$ cat src/rtl/clk_en_meter.sv
`default_nettype none
// ============================================================================
// Module   : clk_en_meter
// Purpose  : Measures the average rate of a clock-enable pulse train and
//            recovers the fractional freq value that produced it
//            (freq = pulses per INPUT_FREQ clk cycles). A measurement counts
//            en_in-high cycles over a window of INPUT_FREQ << WINDOW_SHIFT
//            cycles, rounds to nearest, saturates to FREQ_WIDTH bits and
//            reports the result with a one-cycle valid pulse.
// Option   : CLK_EN_METER_CONTINUOUS_EN - free-running back-to-back windows
//            starting on the first edge after reset; start is ignored.
// Revision : 1.0 - initial release
// ============================================================================
module clk_en_meter #(
  parameter int INPUT_FREQ   = 128,
  parameter int WINDOW_SHIFT = 4,
  parameter int FREQ_WIDTH   = 8
) (
  input  logic                  clk,
  input  logic                  rst,
  input  logic                  en_in,
  input  logic                  start,
  output logic                  busy,
  output logic                  valid,
  output logic [FREQ_WIDTH-1:0] freq,
  output logic                  overflow
);

  // --------------------------------------------------------------------------
  // Derived sizes
  // --------------------------------------------------------------------------
  localparam int W          = INPUT_FREQ << WINDOW_SHIFT;
  localparam int CNT_WIDTH  = $clog2(W + 1);
  // One spare bit so count + last sample + rounding half never wraps.
  localparam int SUM_WIDTH  = CNT_WIDTH + 1;
  // Comparison width wide enough for both the rounded sum and the
  // all-ones saturation limit plus one guard bit.
  localparam int CMP_WIDTH  = (SUM_WIDTH > FREQ_WIDTH + 1) ? SUM_WIDTH : FREQ_WIDTH + 1;

  localparam logic [CNT_WIDTH-1:0] WIN_LOAD = CNT_WIDTH'(W - 1);
  localparam logic [CNT_WIDTH-1:0] CNT_ONE  = CNT_WIDTH'(1);
  localparam logic [SUM_WIDTH-1:0] HALF_LSB = SUM_WIDTH'(1) << (WINDOW_SHIFT - 1);
  localparam logic [CMP_WIDTH-1:0] FREQ_MAX =
    {{(CMP_WIDTH - FREQ_WIDTH){1'b0}}, {FREQ_WIDTH{1'b1}}};

  // --------------------------------------------------------------------------
  // Elaboration-time parameter sanity
  // --------------------------------------------------------------------------
  if (INPUT_FREQ < 1) begin : g_bad_input_freq
    $error("clk_en_meter: INPUT_FREQ must be >= 1");
  end
  if (WINDOW_SHIFT < 1) begin : g_bad_window_shift
    $error("clk_en_meter: WINDOW_SHIFT must be >= 1");
  end
  if (FREQ_WIDTH < 1) begin : g_bad_freq_width
    $error("clk_en_meter: FREQ_WIDTH must be >= 1");
  end

  // --------------------------------------------------------------------------
  // State and datapath signals
  // --------------------------------------------------------------------------
  typedef enum logic [0:0] {
    IDLE    = 1'b0,
    MEASURE = 1'b1
  } state_t;

  state_t                 state;
  state_t                 state_nxt;
  logic [CNT_WIDTH-1:0]   win_cnt;
  logic [CNT_WIDTH-1:0]   pulse_cnt;
  logic                   load_window;
  logic                   window_done;

  logic [SUM_WIDTH-1:0]   final_cnt;
  logic [SUM_WIDTH-1:0]   rounded_sum;
  logic [SUM_WIDTH-1:0]   rounded;
  logic [CMP_WIDTH-1:0]   rounded_ext;
  logic                   saturate;

`ifdef CLK_EN_METER_CONTINUOUS_EN
  // Free-running mode never looks at start.
  logic unused_start;
  assign unused_start = start;
`endif

  // --------------------------------------------------------------------------
  // Result arithmetic: the final sample is folded in combinationally so the
  // window really covers W samples, then round-to-nearest and saturate.
  // --------------------------------------------------------------------------
  assign final_cnt   = {1'b0, pulse_cnt} + {{CNT_WIDTH{1'b0}}, en_in};
  assign rounded_sum = final_cnt + HALF_LSB;
  assign rounded     = rounded_sum >> WINDOW_SHIFT;
  assign rounded_ext = CMP_WIDTH'(rounded);
  assign saturate    = (rounded_ext > FREQ_MAX);

  // State register
  always_ff @(posedge clk or posedge rst) begin
    if (rst) begin
      state <= IDLE;
    end else begin
      state <= state_nxt;
    end
  end

  // Next-state logic: window start on request (or immediately when
  // free-running), window end when the down-counter reaches zero.
  always_comb begin
    state_nxt   = state;
    load_window = 1'b0;
    window_done = 1'b0;
    case (state)
      IDLE: begin
`ifdef CLK_EN_METER_CONTINUOUS_EN
        state_nxt   = MEASURE;
        load_window = 1'b1;
`else
        if (start) begin
          state_nxt   = MEASURE;
          load_window = 1'b1;
        end
`endif
      end
      MEASURE: begin
        if (win_cnt == '0) begin
          window_done = 1'b1;
`ifdef CLK_EN_METER_CONTINUOUS_EN
          load_window = 1'b1;
`else
          state_nxt   = IDLE;
`endif
        end
      end
      default: begin
        state_nxt = IDLE;
      end
    endcase
  end

  // Window down-counter and pulse accumulator
  always_ff @(posedge clk or posedge rst) begin
    if (rst) begin
      win_cnt   <= '0;
      pulse_cnt <= '0;
    end else if (load_window) begin
      win_cnt   <= WIN_LOAD;
      pulse_cnt <= '0;
    end else if ((state == MEASURE) && !window_done) begin
      win_cnt   <= win_cnt - CNT_ONE;
      pulse_cnt <= pulse_cnt + {{(CNT_WIDTH - 1){1'b0}}, en_in};
    end
  end

  // busy mirrors the registered state
  always_ff @(posedge clk or posedge rst) begin
    if (rst) begin
      busy <= 1'b0;
    end else begin
      busy <= (state_nxt == MEASURE);
    end
  end

  // Result capture on the last window edge; held until the next result
  always_ff @(posedge clk or posedge rst) begin
    if (rst) begin
      valid    <= 1'b0;
      freq     <= '0;
      overflow <= 1'b0;
    end else begin
      valid <= window_done;
      if (window_done) begin
        if (saturate) begin
          freq     <= '1;
          overflow <= 1'b1;
        end else begin
          freq     <= rounded_ext[FREQ_WIDTH-1:0];
          overflow <= 1'b0;
        end
      end
    end
  end

endmodule
`default_nettype wire
$ cat config.mk
export PLATFORM = ihp-sg13g2
export DESIGN_NAME = clk_en_meter
export DESIGN_NICKNAME = d
export VERILOG_FILES = /design/src/rtl/clk_en_meter.sv
export SDC_FILE = /design/constraint.sdc
export NUM_CORES = 1
export LEC_CHECK = 0
export BUFFER_PORTS_ARGS = -buffer_cell sg13g2_buf_2
export CAP_MARGIN = 20
export CORE_MARGIN = 22
export CORE_UTILIZATION = 56
export DETAILED_ROUTE_END_ITERATION = 6
export PLACE_DENSITY = 0.77
export SLEW_MARGIN = 30
export SYNTH_ARGS = -nofsm -noshare
export SYNTH_HDL_FRONTEND = slang
export SYNTH_SLANG_ARGS = --single-unit
$ cat constraint.sdc
create_clock -name clk -period 1.7 [get_ports clk]
set_input_delay 0.34 -clock clk [delete_from_list [all_inputs] [get_ports clk]]
set_output_delay 0.34 -clock clk [all_outputs]
set_load 0.01 [all_outputs]
# Word-level counts from Yosys, hierarchy flattened
# Cells that the tools add are included.
[op_classes]
n_addsub = 4
magnitude_cmp = 1
muxes = 12
bitwise = 1
reduce_logical = 4
[ops]
columns = ["operator", "n"]
rows = [
  ["$mux W12", 4],
  ["$add A12 B1 Y13", 1],
  ["$add A13 B4 Y13 const B", 1],
  ["$add A12 B1 Y12", 1],
  ["$logic_not A12 Y1", 1],
  ["$sub A12 B1 Y12 const B", 1],
  ["$gt A9 B8 Y1 const B", 1],
  ["$mux W8", 1],
  ["$mux W1", 6],
  ["$pmux W1 S2", 1],
  ["$reduce_bool A2 Y1", 1],
  ["$logic_and A1 B1 Y1", 1],
  ["$logic_not A1 Y1", 1],
  ["$not A1 Y1", 1],
]
[totals]
register_bits = 35
inputBits = 4

# Longest topological paths before layout
# Gate-level depths: netlist of the first run.
[logic_depth]
depth_word = 7
mapped_depth = 7
depth_no_buf = 6

# Worst setup path after synthesis of the first run
# OpenSTA, ideal clock, no wires.
[synth_timing]
path_kind = "input port to flip-flop"
from = "input en_in"
to = "register pulse_cnt[11]"
setup_ns = 0.122
arrival_ns = 1.026
required_time_ns = 1.578
slack_ns = 0.553
path_stages = 5
path_buffers = 0
cell_sequence = "nand3_1 nor4_2 nand4_1 xor2_1 nor2_1"
[synth_between]
elab_chain_cells = 3
[synth_rtl]
columns = ["element", "line", "source"]
rows = [
  ["start: declaration", "21", "input logic en_in,"],
  ["$add A12 B1 Y12", "149", "pulse_cnt <= pulse_cnt + {{(CNT_WIDTH - 1){1'b0}}, en_in};"],
  ["$mux W12", "147", "end else if ((state == MEASURE) && !window_done) begin"],
  ["$mux W12", "144", "end else if (load_window) begin"],
  ["end signal: assignment", "149", ""],
  ["end: declaration", "70", "logic [CNT_WIDTH-1:0] pulse_cnt;"],
]
# No other way between the ends. The select of a mux whose other input is x is not followed.
# A chain may end at the register's enable or synchronous reset.

# Worst setup path in the final report of the first run
[layout_timing]
from = "register win_cnt[11]"
to = "register win_cnt[5]"
[layout_between]
elab_chain_cells = 6
[layout_rtl]
columns = ["element", "line", "source"]
rows = [
  ["start: declaration", "69", "logic [CNT_WIDTH-1:0] win_cnt;"],
  ["start signal: assignment", "148", "win_cnt <= win_cnt - CNT_ONE;"],
  ["$logic_not A12 Y1", "124", "if (win_cnt == '0) begin"],
  ["$mux W1", "124", ""],
  ["$mux W1", "111", "case (state)"],
  ["$logic_not A1 Y1", "147", ""],
  ["$logic_and A1 B1 Y1", "147", ""],
  ["$reduce_bool A2 Y1 (no line)", "--", ""],
]
# No other way between the ends.

==> impl_metrics.ini, run 1 <==
[final_layout]
final_cell_mix = dfrbpq_1, o21ai_1, inv_1, nand2_1
seq_area_um2 = 1715
syn_to_final_growth_pct = 8.225
n_antenna_cell = 0
final_util = 0.6211
nets = 231
final_common_cell = dfrbpq_1
drive_gt1_frac = 0.1391
multi_input_area_um2 = 1441
nFillCells = 296

[logic_synthesis]
netlist.top_cell.by_area = dfrbpq_1
synth_flop_cell = dfrbpq_1
synth_area_um2 = 3353
synth_seq_cells = 35
ys_warn_count = 1
netlist.area_leader.share = 0.5114
synthCells = 196
synth.area.top_cells = dfrbpq_1, o21ai_1, nand4_1
syn_avg_cell_area_um2 = 17.11
seq_area_frac_synth = 0.5114
ys_types = 33
syn-num-nets = 200

[sta]
slew_viol_final = 0
fin_crit_sh = 0.8277
setup_viol = 0
worstMarginPinSlew_ns = 0.3316
worst_slack_ns = 0.2929
fin_hold_ws_ns = 0.2843
rsz0062_at_grt = false
min_period_ns = 1.407
tns_ns = 0
slew_headroom = 0.8678
fmax_ghz = 0.7107
finClkSkew_ns = 0.009178
hold_viol_final = 0
drv_fanout = 0

[grt]
grt_pass1_vias = 1495
grt_pass1_wl_mm = 9.021
grt.overflow.total = 0
antenna_found_initial = 0
grt_max_degree = 9
track_usage = 0.05578

[clocking]
postCtsSetupBuffers = 0
path_clk_slew_ns = 0.04
tritoncts = built
numCtsBuffers = 9
h-tree-depth = 3
ctsLongestPathBuffers = 2
clock_sinks = 35
cts_root_buffer = buf_4
worstSkewPairLatency_ns = 0.22
cts_resized = 0
hold_buffers = 0

[critical_path]
r2r_end = win_cnt[5]$_DFFE_PP0P_
crit_path_start = win_cnt[11]$_DFFE_PP0P_
crit_required_ns = 1.80
rr_worst_depth = 6
cp-start-kind = flip-flop
rrSetupSlack_ns = 0.29
crit_type = flip-flop to flip-flop
r2r_start = win_cnt[11]$_DFFE_PP0P_
cp-end-kind = flip-flop
cp.arrival_ns = 1.51
critPathMaxFanout = 7

[detailed_routing]
finalWirelength_mm = 5.532
firstDrtPassIters = 4
ant_nets = 0
drtIter0Drc = 96
wl_metal2_mm = 3.130
wl_per_cell_um = 24.05
vias = 1510
drc_errors = 0
routed_via_density = 6.565
routed-wl-metal4_um = 97
dr_wl_metal3_mm = 2.304

[die]
core_um2 = 5842
die_h_um = 121.4
start_util = 0.5739
ios = 15
rows = 20
fp.dieW_um = 121.4
tapCellCount = 0
die-area_um2 = 14730

[run]
maxCapViolations = 0

[hold_path]
hold_end = freq[4]$_DFFE_PP0P_
hp-start = freq[4]$_DFFE_PP0P_
hold_depth = 2
min_path_type = flip-flop to flip-flop

[placement]
pre_cts_slack_ns = 0.3141
port_buffers = 14
hpwl_mm = 4.232
globalplace.congestion = 0.4635

[power_and_ir_drop]
p_per_area_nw_per_um2 = 548.5
peakVddDrop_v = 0.004539
switching_share = 0.2128
p_clk_frac = 0.200
seqPwrFrac = 0.681
leakagePower_nw = 157.2
switching_power_w = 0.0004235
power.internal_w = 0.001567
comb_power_share = 0.119

[status]
status = complete, no violations
## metal layers
metal	part of all wire	global-route usage	up-vias
Metal1	-	-	785
Metal2	0.57	0.1518	694
Metal3	0.42	0.08076	31
Metal4	0.018	0	0
Metal5	0	0	-
## kinds of logic after synthesis
kind of cell / Yosys count / synth area share
AND/OR/NAND/NOR: 82 / 0.2359
flip-flops: 35 / 0.5114
XOR/XNOR: 10 / 0.04329
buffers and inverters: 23 / 0.05898
AO/OA/AOI/OAI: 41 / 0.1233
multiplexers: 5 / 0.02706
## state kept, by name, summed over array words and instances, names as in the netlist
name,flops
busy,1
overflow,1
pulse_cnt,12
freq,8
valid,1
win_cnt,12
## critical path: stages (launching register included)
cell and delay (ns):
dfrbpq_1 0.20, nor4_1 0.32, nand4_1 0.28, nand2b_2 0.16, buf_1 0.17, a21o_1 0.10, o21ai_1 0.06
## cell usage after synthesis, drive strengths merged, types with 3 or more instances
cell    instances
nand2          19
mux2            5
and3            3
nand2b          3
nor4            4
dfrbpq         35
a21o            4
and2            7
xor2            8
nor3            3
a22oi           3
nand4          14
buf            10
a21oi          13
inv            13
o21ai          19
nor2           11
nand3          11
## how the worst max path moves through the flow
stage	to	slack [ns]
floorplan	busy$_DFF_PP0_	0.54
global placement	freq[6]$_DFFE_PP0P_	0.39
detailed placement	win_cnt[4]$_DFFE_PP0P_	0.31
CTS	freq[5]$_DFFE_PP0P_	0.30
global route	win_cnt[5]$_DFFE_PP0P_	0.16
finish	win_cnt[5]$_DFFE_PP0P_	0.29
## power groups by stage
stage          logic (W)  registers, W  clock network (W)
4_1_cts         0.000237       0.00135           0.000404
6_report        0.000236       0.00136           0.000399
3_5_place_dp    0.000234       0.00137                  0
2_1_floorplan   0.000186       0.00134                  0
3_3_place_gp    0.000217       0.00136                  0
5_1_grt         0.000266       0.00137           0.000435
## metrics by stage
step | instances | area (µm²) | total power, W
2_1_floorplan | 196 | 3353 | 0.001524
3_3_place_gp | 216 | 3471 | 0.001573
3_5_place_dp | 216 | 3471 | 0.001600
4_1_cts | 230 | 3629 | 0.001995
5_1_grt | 230 | 3629 | 0.002068
6_report | 230 | 3629 | 0.001990
## area by class of cell
type                    count  share of cell area
clock buffers               9             0.03600
clock inverters             5            0.007500
inverters                  13             0.01950
multi-input cells         138              0.3970
flip-flops and latches     35              0.4725
repair buffers             30             0.06750
Power figures use the tool's default switching activity.
==> inputs of run 2 (changes only) <==
Clock period 1.7 ns to 1.3 ns, I/O delays scaled along.
==> run 2 against run 1 <==
Effect of this change:
- hold slack worse by 0.014 ns
- maximum frequency grew 16%
- non-clock buffer count grew 11
- critical endpoint unchanged
- wire length rose by 3.8%
- setup slack lost 0.21 ns
==> impl_metrics.ini, run 2 (same netlist as run 1, synthesis figures left out) <==
[status]
status = complete, no violations

[clocking]
clock_sinks = 35
ctsLongestPathBuffers = 2
path_clk_slew_ns = 0.04
worstSkewPairLatency_ns = 0.22
tritoncts = built
h-tree-depth = 3
numCtsBuffers = 9
hold_buffers = 0
cts_root_buffer = buf_4

[grt]
grt_pass1_wl_mm = 9.129
antenna_found_initial = 0
grt_max_degree = 9
grt.overflow.total = 0
grt_pass1_vias = 1513
track_usage = 0.05736

[die]
die-area_um2 = 14730
core_um2 = 5842
start_util = 0.5739
die_h_um = 121.4
tapCellCount = 0
rows = 20
ios = 15
fp.dieW_um = 121.4

[hold_path]
min_path_type = input port to flip-flop

[placement]
globalplace.congestion = 0.4642
place_area_um2 = 3540
hpwl_mm = 4.381
port_buffers = 14
pre_cts_slack_ns = 0.01422

[detailed_routing]
routed_via_density = 6.378
drc_errors = 0
firstDrtPassIters = 4
finalWirelength_mm = 5.743
wl_per_cell_um = 23.83
ant_nets = 0
vias = 1537
drtIter0Drc = 123

[sta]
worst_slack_ns = 0.08616
setup_viol = 0
worstMarginPinSlew_ns = 0.3194
slew_headroom = 0.8726
hold_viol_final = 0
tns_ns = 0
finClkSkew_ns = 0.005392
fin_crit_sh = 0.9337
rsz0062_at_grt = false
min_period_ns = 1.214
slew_viol_final = 0
drv_fanout = 0
fmax_ghz = 0.8238

[power_and_ir_drop]
peakVddDrop_v = 0.004956
p_per_area_nw_per_um2 = 701.2
seqPwrFrac = 0.671
comb_power_share = 0.133
power.internal_w = 0.002067
switching_share = 0.2135
leakagePower_nw = 150.5
finalPower_w = 0.002629
p_clk_frac = 0.196
switching_power_w = 0.0005613

[final_layout]
final_common_cell = dfrbpq_1
postLayoutCellArea_um2 = 3749
reg_top3 = pulse_cnt (12), win_cnt (12), freq (8)
syn_to_final_growth_pct = 11.80
n_antenna_cell = 0
final_cell_mix = dfrbpq_1, buf_2, o21ai_1, buf_1, inv_1
nets = 242
drive_gt1_frac = 0.1701
final_util = 0.6416
nFillCells = 290

[critical_path]
critPathMaxFanout = 6
crit_required_ns = 1.40
path_buf_inv = 1
crit_type = flip-flop to flip-flop
cp_cell_sequence = nor4_2, nand4_1, nand2b_2, buf_1, a21o_1, o21ai_1
cp-start-kind = flip-flop
cp_top_family = simple AND/OR/NAND/NOR gates
cp.arrival_ns = 1.31
crit_slowest_cell = dfrbpq_1
cp-end-kind = flip-flop
slowest_delay_ns = 0.22

[run]
maxCapViolations = 0
==> run 2: worst min-delay path: cells and delay by family <==
kind	cells	cell delay, ns
AO/OA/AOI/OAI	1	0.06
AND/OR/NAND/NOR	1	0.06
buffers and inverters	1	0.07
==> run 2: metrics by stage <==
step	std cells	hold WS [ns]
after floorplan	196	0.2702
after global placement	223	0.2716
after detailed placement	223	0.2768
after CTS	237	0.2539
after global routing	241	0.2635
final	241	0.2704
==> run 2: worst paths after layout <==
path,startpoint,end,slack [ns],cells after the start
setup / recovery,win_cnt[2]$_DFFE_PP0P_,win_cnt[5]$_DFFE_PP0P_,0.09,6
hold / removal,en_in,pulse_cnt[1]$_DFFE_PP0P_,0.27,3
setup reg to reg,win_cnt[2]$_DFFE_PP0P_,win_cnt[5]$_DFFE_PP0P_,0.09,6
hold reg to reg,freq[4]$_DFFE_PP0P_,freq[4]$_DFFE_PP0P_,0.29,2
max in group asynchronous,rst,pulse_cnt[0]$_DFFE_PP0P_,0.57,4
min in group asynchronous,rst,win_cnt[1]$_DFFE_PP0P_,0.35,2
==> run 2: final cells by class <==
class	instances	area, µm²	area share
Sequential cell	35	1715	0.4574
Multi-Input combinational cell	138	1462	0.3901
Timing Repair Buffer	41	342.9	0.09148
Clock buffer	9	130.6	0.03485
Inverter	13	70.76	0.01888
Clock inverter	5	27.22	0.007260
==> run 2: routing by layer <==
layer | wire (µm) | GRT usage | vias up
Metal1 | - | - | 807
Metal2 | 3289 | 0.1618 | 699
Metal3 | 2326 | 0.07876 | 31
Metal4 | 127 | 0 | 0
Metal5 | 0 | 0 | -
==> run 2: power groups by stage <==
stage | Sequential, W | Clock [W] | Combinational [W]
global placement | 0.00176 | 0 | 0.000320
CTS | 0.00175 | 0.000531 | 0.000348
finish | 0.00176 | 0.000515 | 0.000350
floorplan | 0.00175 | 0 | 0.000243
detailed placement | 0.00177 | 0 | 0.000339
global route | 0.00177 | 0.000569 | 0.000392
==> run 2: repair_timing <==
action / CTS / global route
gates resized for setup: 0 / 2
endpoints found under the setup margin: 0 / 24
setup buffers: 0 / 4
==> inputs of run 3 (changes only) <==
Settings changed: MAX_ROUTING_LAYER set to Metal4.
==> run 3 against run 2 <==
Effect of this change:
- largest power group unchanged
- largest cell class unchanged
- register-to-register slack about the same
- highest routed layer unchanged
- combinational power about the same
- critical path depth down 1
==> impl_metrics.ini, run 3 (same netlist as run 1, synthesis figures left out) <==
[status]
status = complete, no violations

[hold_path]
hold_end = pulse_cnt[1]$_DFFE_PP0P_
hp-start = en_in
min_path_type = input port to flip-flop
hold_depth = 3

[sta]
worstMarginPinSlew_ns = 0.3259
slew_headroom = 0.8700
setup_viol = 0
fin_crit_sh = 0.9305
drv_fanout = 0
slew_viol_final = 0
tns_ns = 0
hold_viol_final = 0
min_period_ns = 1.210
rsz0062_at_grt = false
finClkSkew_ns = 0.005446
fmax_ghz = 0.8267

[grt]
grt_pass1_wl_mm = 9.144
grt_max_degree = 9
track_usage = 0.07994
antenna_found_initial = 0
grt.overflow.total = 0
grt_pass1_vias = 1519

[placement]
globalplace.congestion = 0.5683
port_buffers = 14
hpwl_mm = 4.381
place_area_um2 = 3540

[critical_path]
r2r_end = overflow$_DFFE_PP0P_
cp.arrival_ns = 1.29
cp-end-kind = flip-flop
rr_worst_depth = 5
cp-start-kind = flip-flop
crit_type = flip-flop to flip-flop
crit_required_ns = 1.39
r2r_start = win_cnt[2]$_DFFE_PP0P_
rrSetupSlack_ns = 0.09
critPathMaxFanout = 8

[detailed_routing]
drc_errors = 0
ant_nets = 0
firstDrtPassIters = 4
dr_wl_metal3_mm = 2.351
drtIter0Drc = 131
wl_per_cell_um = 23.79
finalWirelength_mm = 5.734
routed-wl-metal4_um = 101
routed_via_density = 6.369
wl_metal2_mm = 3.281
vias = 1535

[die]
fp.dieW_um = 121.4
tapCellCount = 0
start_util = 0.5739
die-area_um2 = 14730
rows = 20
ios = 15
die_h_um = 121.4
core_um2 = 5842

[power_and_ir_drop]
peakVddDrop_v = 0.004972
comb_power_share = 0.133
seqPwrFrac = 0.671
switching_share = 0.2136
p_clk_frac = 0.196
power.internal_w = 0.002067
p_per_area_nw_per_um2 = 701.3
leakagePower_nw = 150.5
switching_power_w = 0.0005616

[final_layout]
seq_area_um2 = 1715
n_antenna_cell = 0
nFillCells = 290
multi_input_area_um2 = 1462
nets = 242
final_cell_mix = dfrbpq_1, buf_2, o21ai_1, buf_1, inv_1
drive_gt1_frac = 0.1701
syn_to_final_growth_pct = 11.80
postLayoutCellArea_um2 = 3749
final_common_cell = dfrbpq_1
reg_top3 = pulse_cnt (12), win_cnt (12), freq (8)

[clocking]
clock_sinks = 35
numCtsBuffers = 9
h-tree-depth = 3
worstSkewPairLatency_ns = 0.22
ctsLongestPathBuffers = 2
tritoncts = built
cts_root_buffer = buf_4
path_clk_slew_ns = 0.04

[run]
maxCapViolations = 0
## run 3: cell counts in the layout (fill, tap and decap cells not counted)
Identical to the previous run, type by type.
## run 3: worst max-delay path, cell delays in order, from the launching register on
cell      delay (ns)
dfrbpq_1        0.22
nor4_2          0.22
nand4_1         0.22
buf_2           0.18
buf_2           0.13
o21ai_1         0.10
## run 3: worst max path at each step
stage,from,to
final,win_cnt[2]$_DFFE_PP0P_,overflow$_DFFE_PP0P_
after global routing,win_cnt[10]$_DFFE_PP0P_,pulse_cnt[9]$_DFFE_PP0P_
after CTS,win_cnt[8]$_DFFE_PP0P_,overflow$_DFFE_PP0P_
after detailed placement,win_cnt[8]$_DFFE_PP0P_,freq[5]$_DFFE_PP0P_
after global placement,win_cnt[8]$_DFFE_PP0P_,win_cnt[4]$_DFFE_PP0P_
after floorplan,rst,busy$_DFF_PP0_
## run 3: timing repair
item,4_1_cts,5_1_grt
gates resized for setup,0,2
hold endpoints to repair,0,0
setup endpoints to repair,0,24
setup buffers,0,4
hold buffers,0,0
## run 3: per-stage QoR
stage                       util  power (W)  instances  setup slack (ns)  hold WS, ns
final                     0.6416   0.002629        241           0.09033       0.2703
after global routing      0.6416   0.002735        241          0.006164       0.2635
after global placement    0.6059   0.002076        223           0.06155       0.2716
after detailed placement  0.6059   0.002114        223           0.01422       0.2768
after floorplan                -   0.001993        196            0.2247       0.2702
after CTS                 0.6329   0.002634        237          0.009403       0.2539
## run 3: cell type report
type,count,area share
clock buffer,9,0.03485
clock inverter,5,0.007260
inverter,13,0.01888
multi-input combinational,138,0.3901
sequential,35,0.4574
timing repair buffer,41,0.09148
## run 3: layer usage
metal	track usage	vias up	part of all wire
Metal5	-	-	0
Metal2	0.1614	709	0.57
Metal4	0	0	0.018
Metal1	-	808	-
Metal3	0.07876	18	0.41
## run 3: power groups by stage
stage / logic [W] / registers (W) / clock network (W)
after CTS: 0.000348 / 0.00175 / 0.000531
after global routing: 0.000392 / 0.00177 / 0.000569
after global placement: 0.000320 / 0.00176 / 0
after floorplan: 0.000243 / 0.00175 / 0
final: 0.000349 / 0.00176 / 0.000516
after detailed placement: 0.000339 / 0.00177 / 0
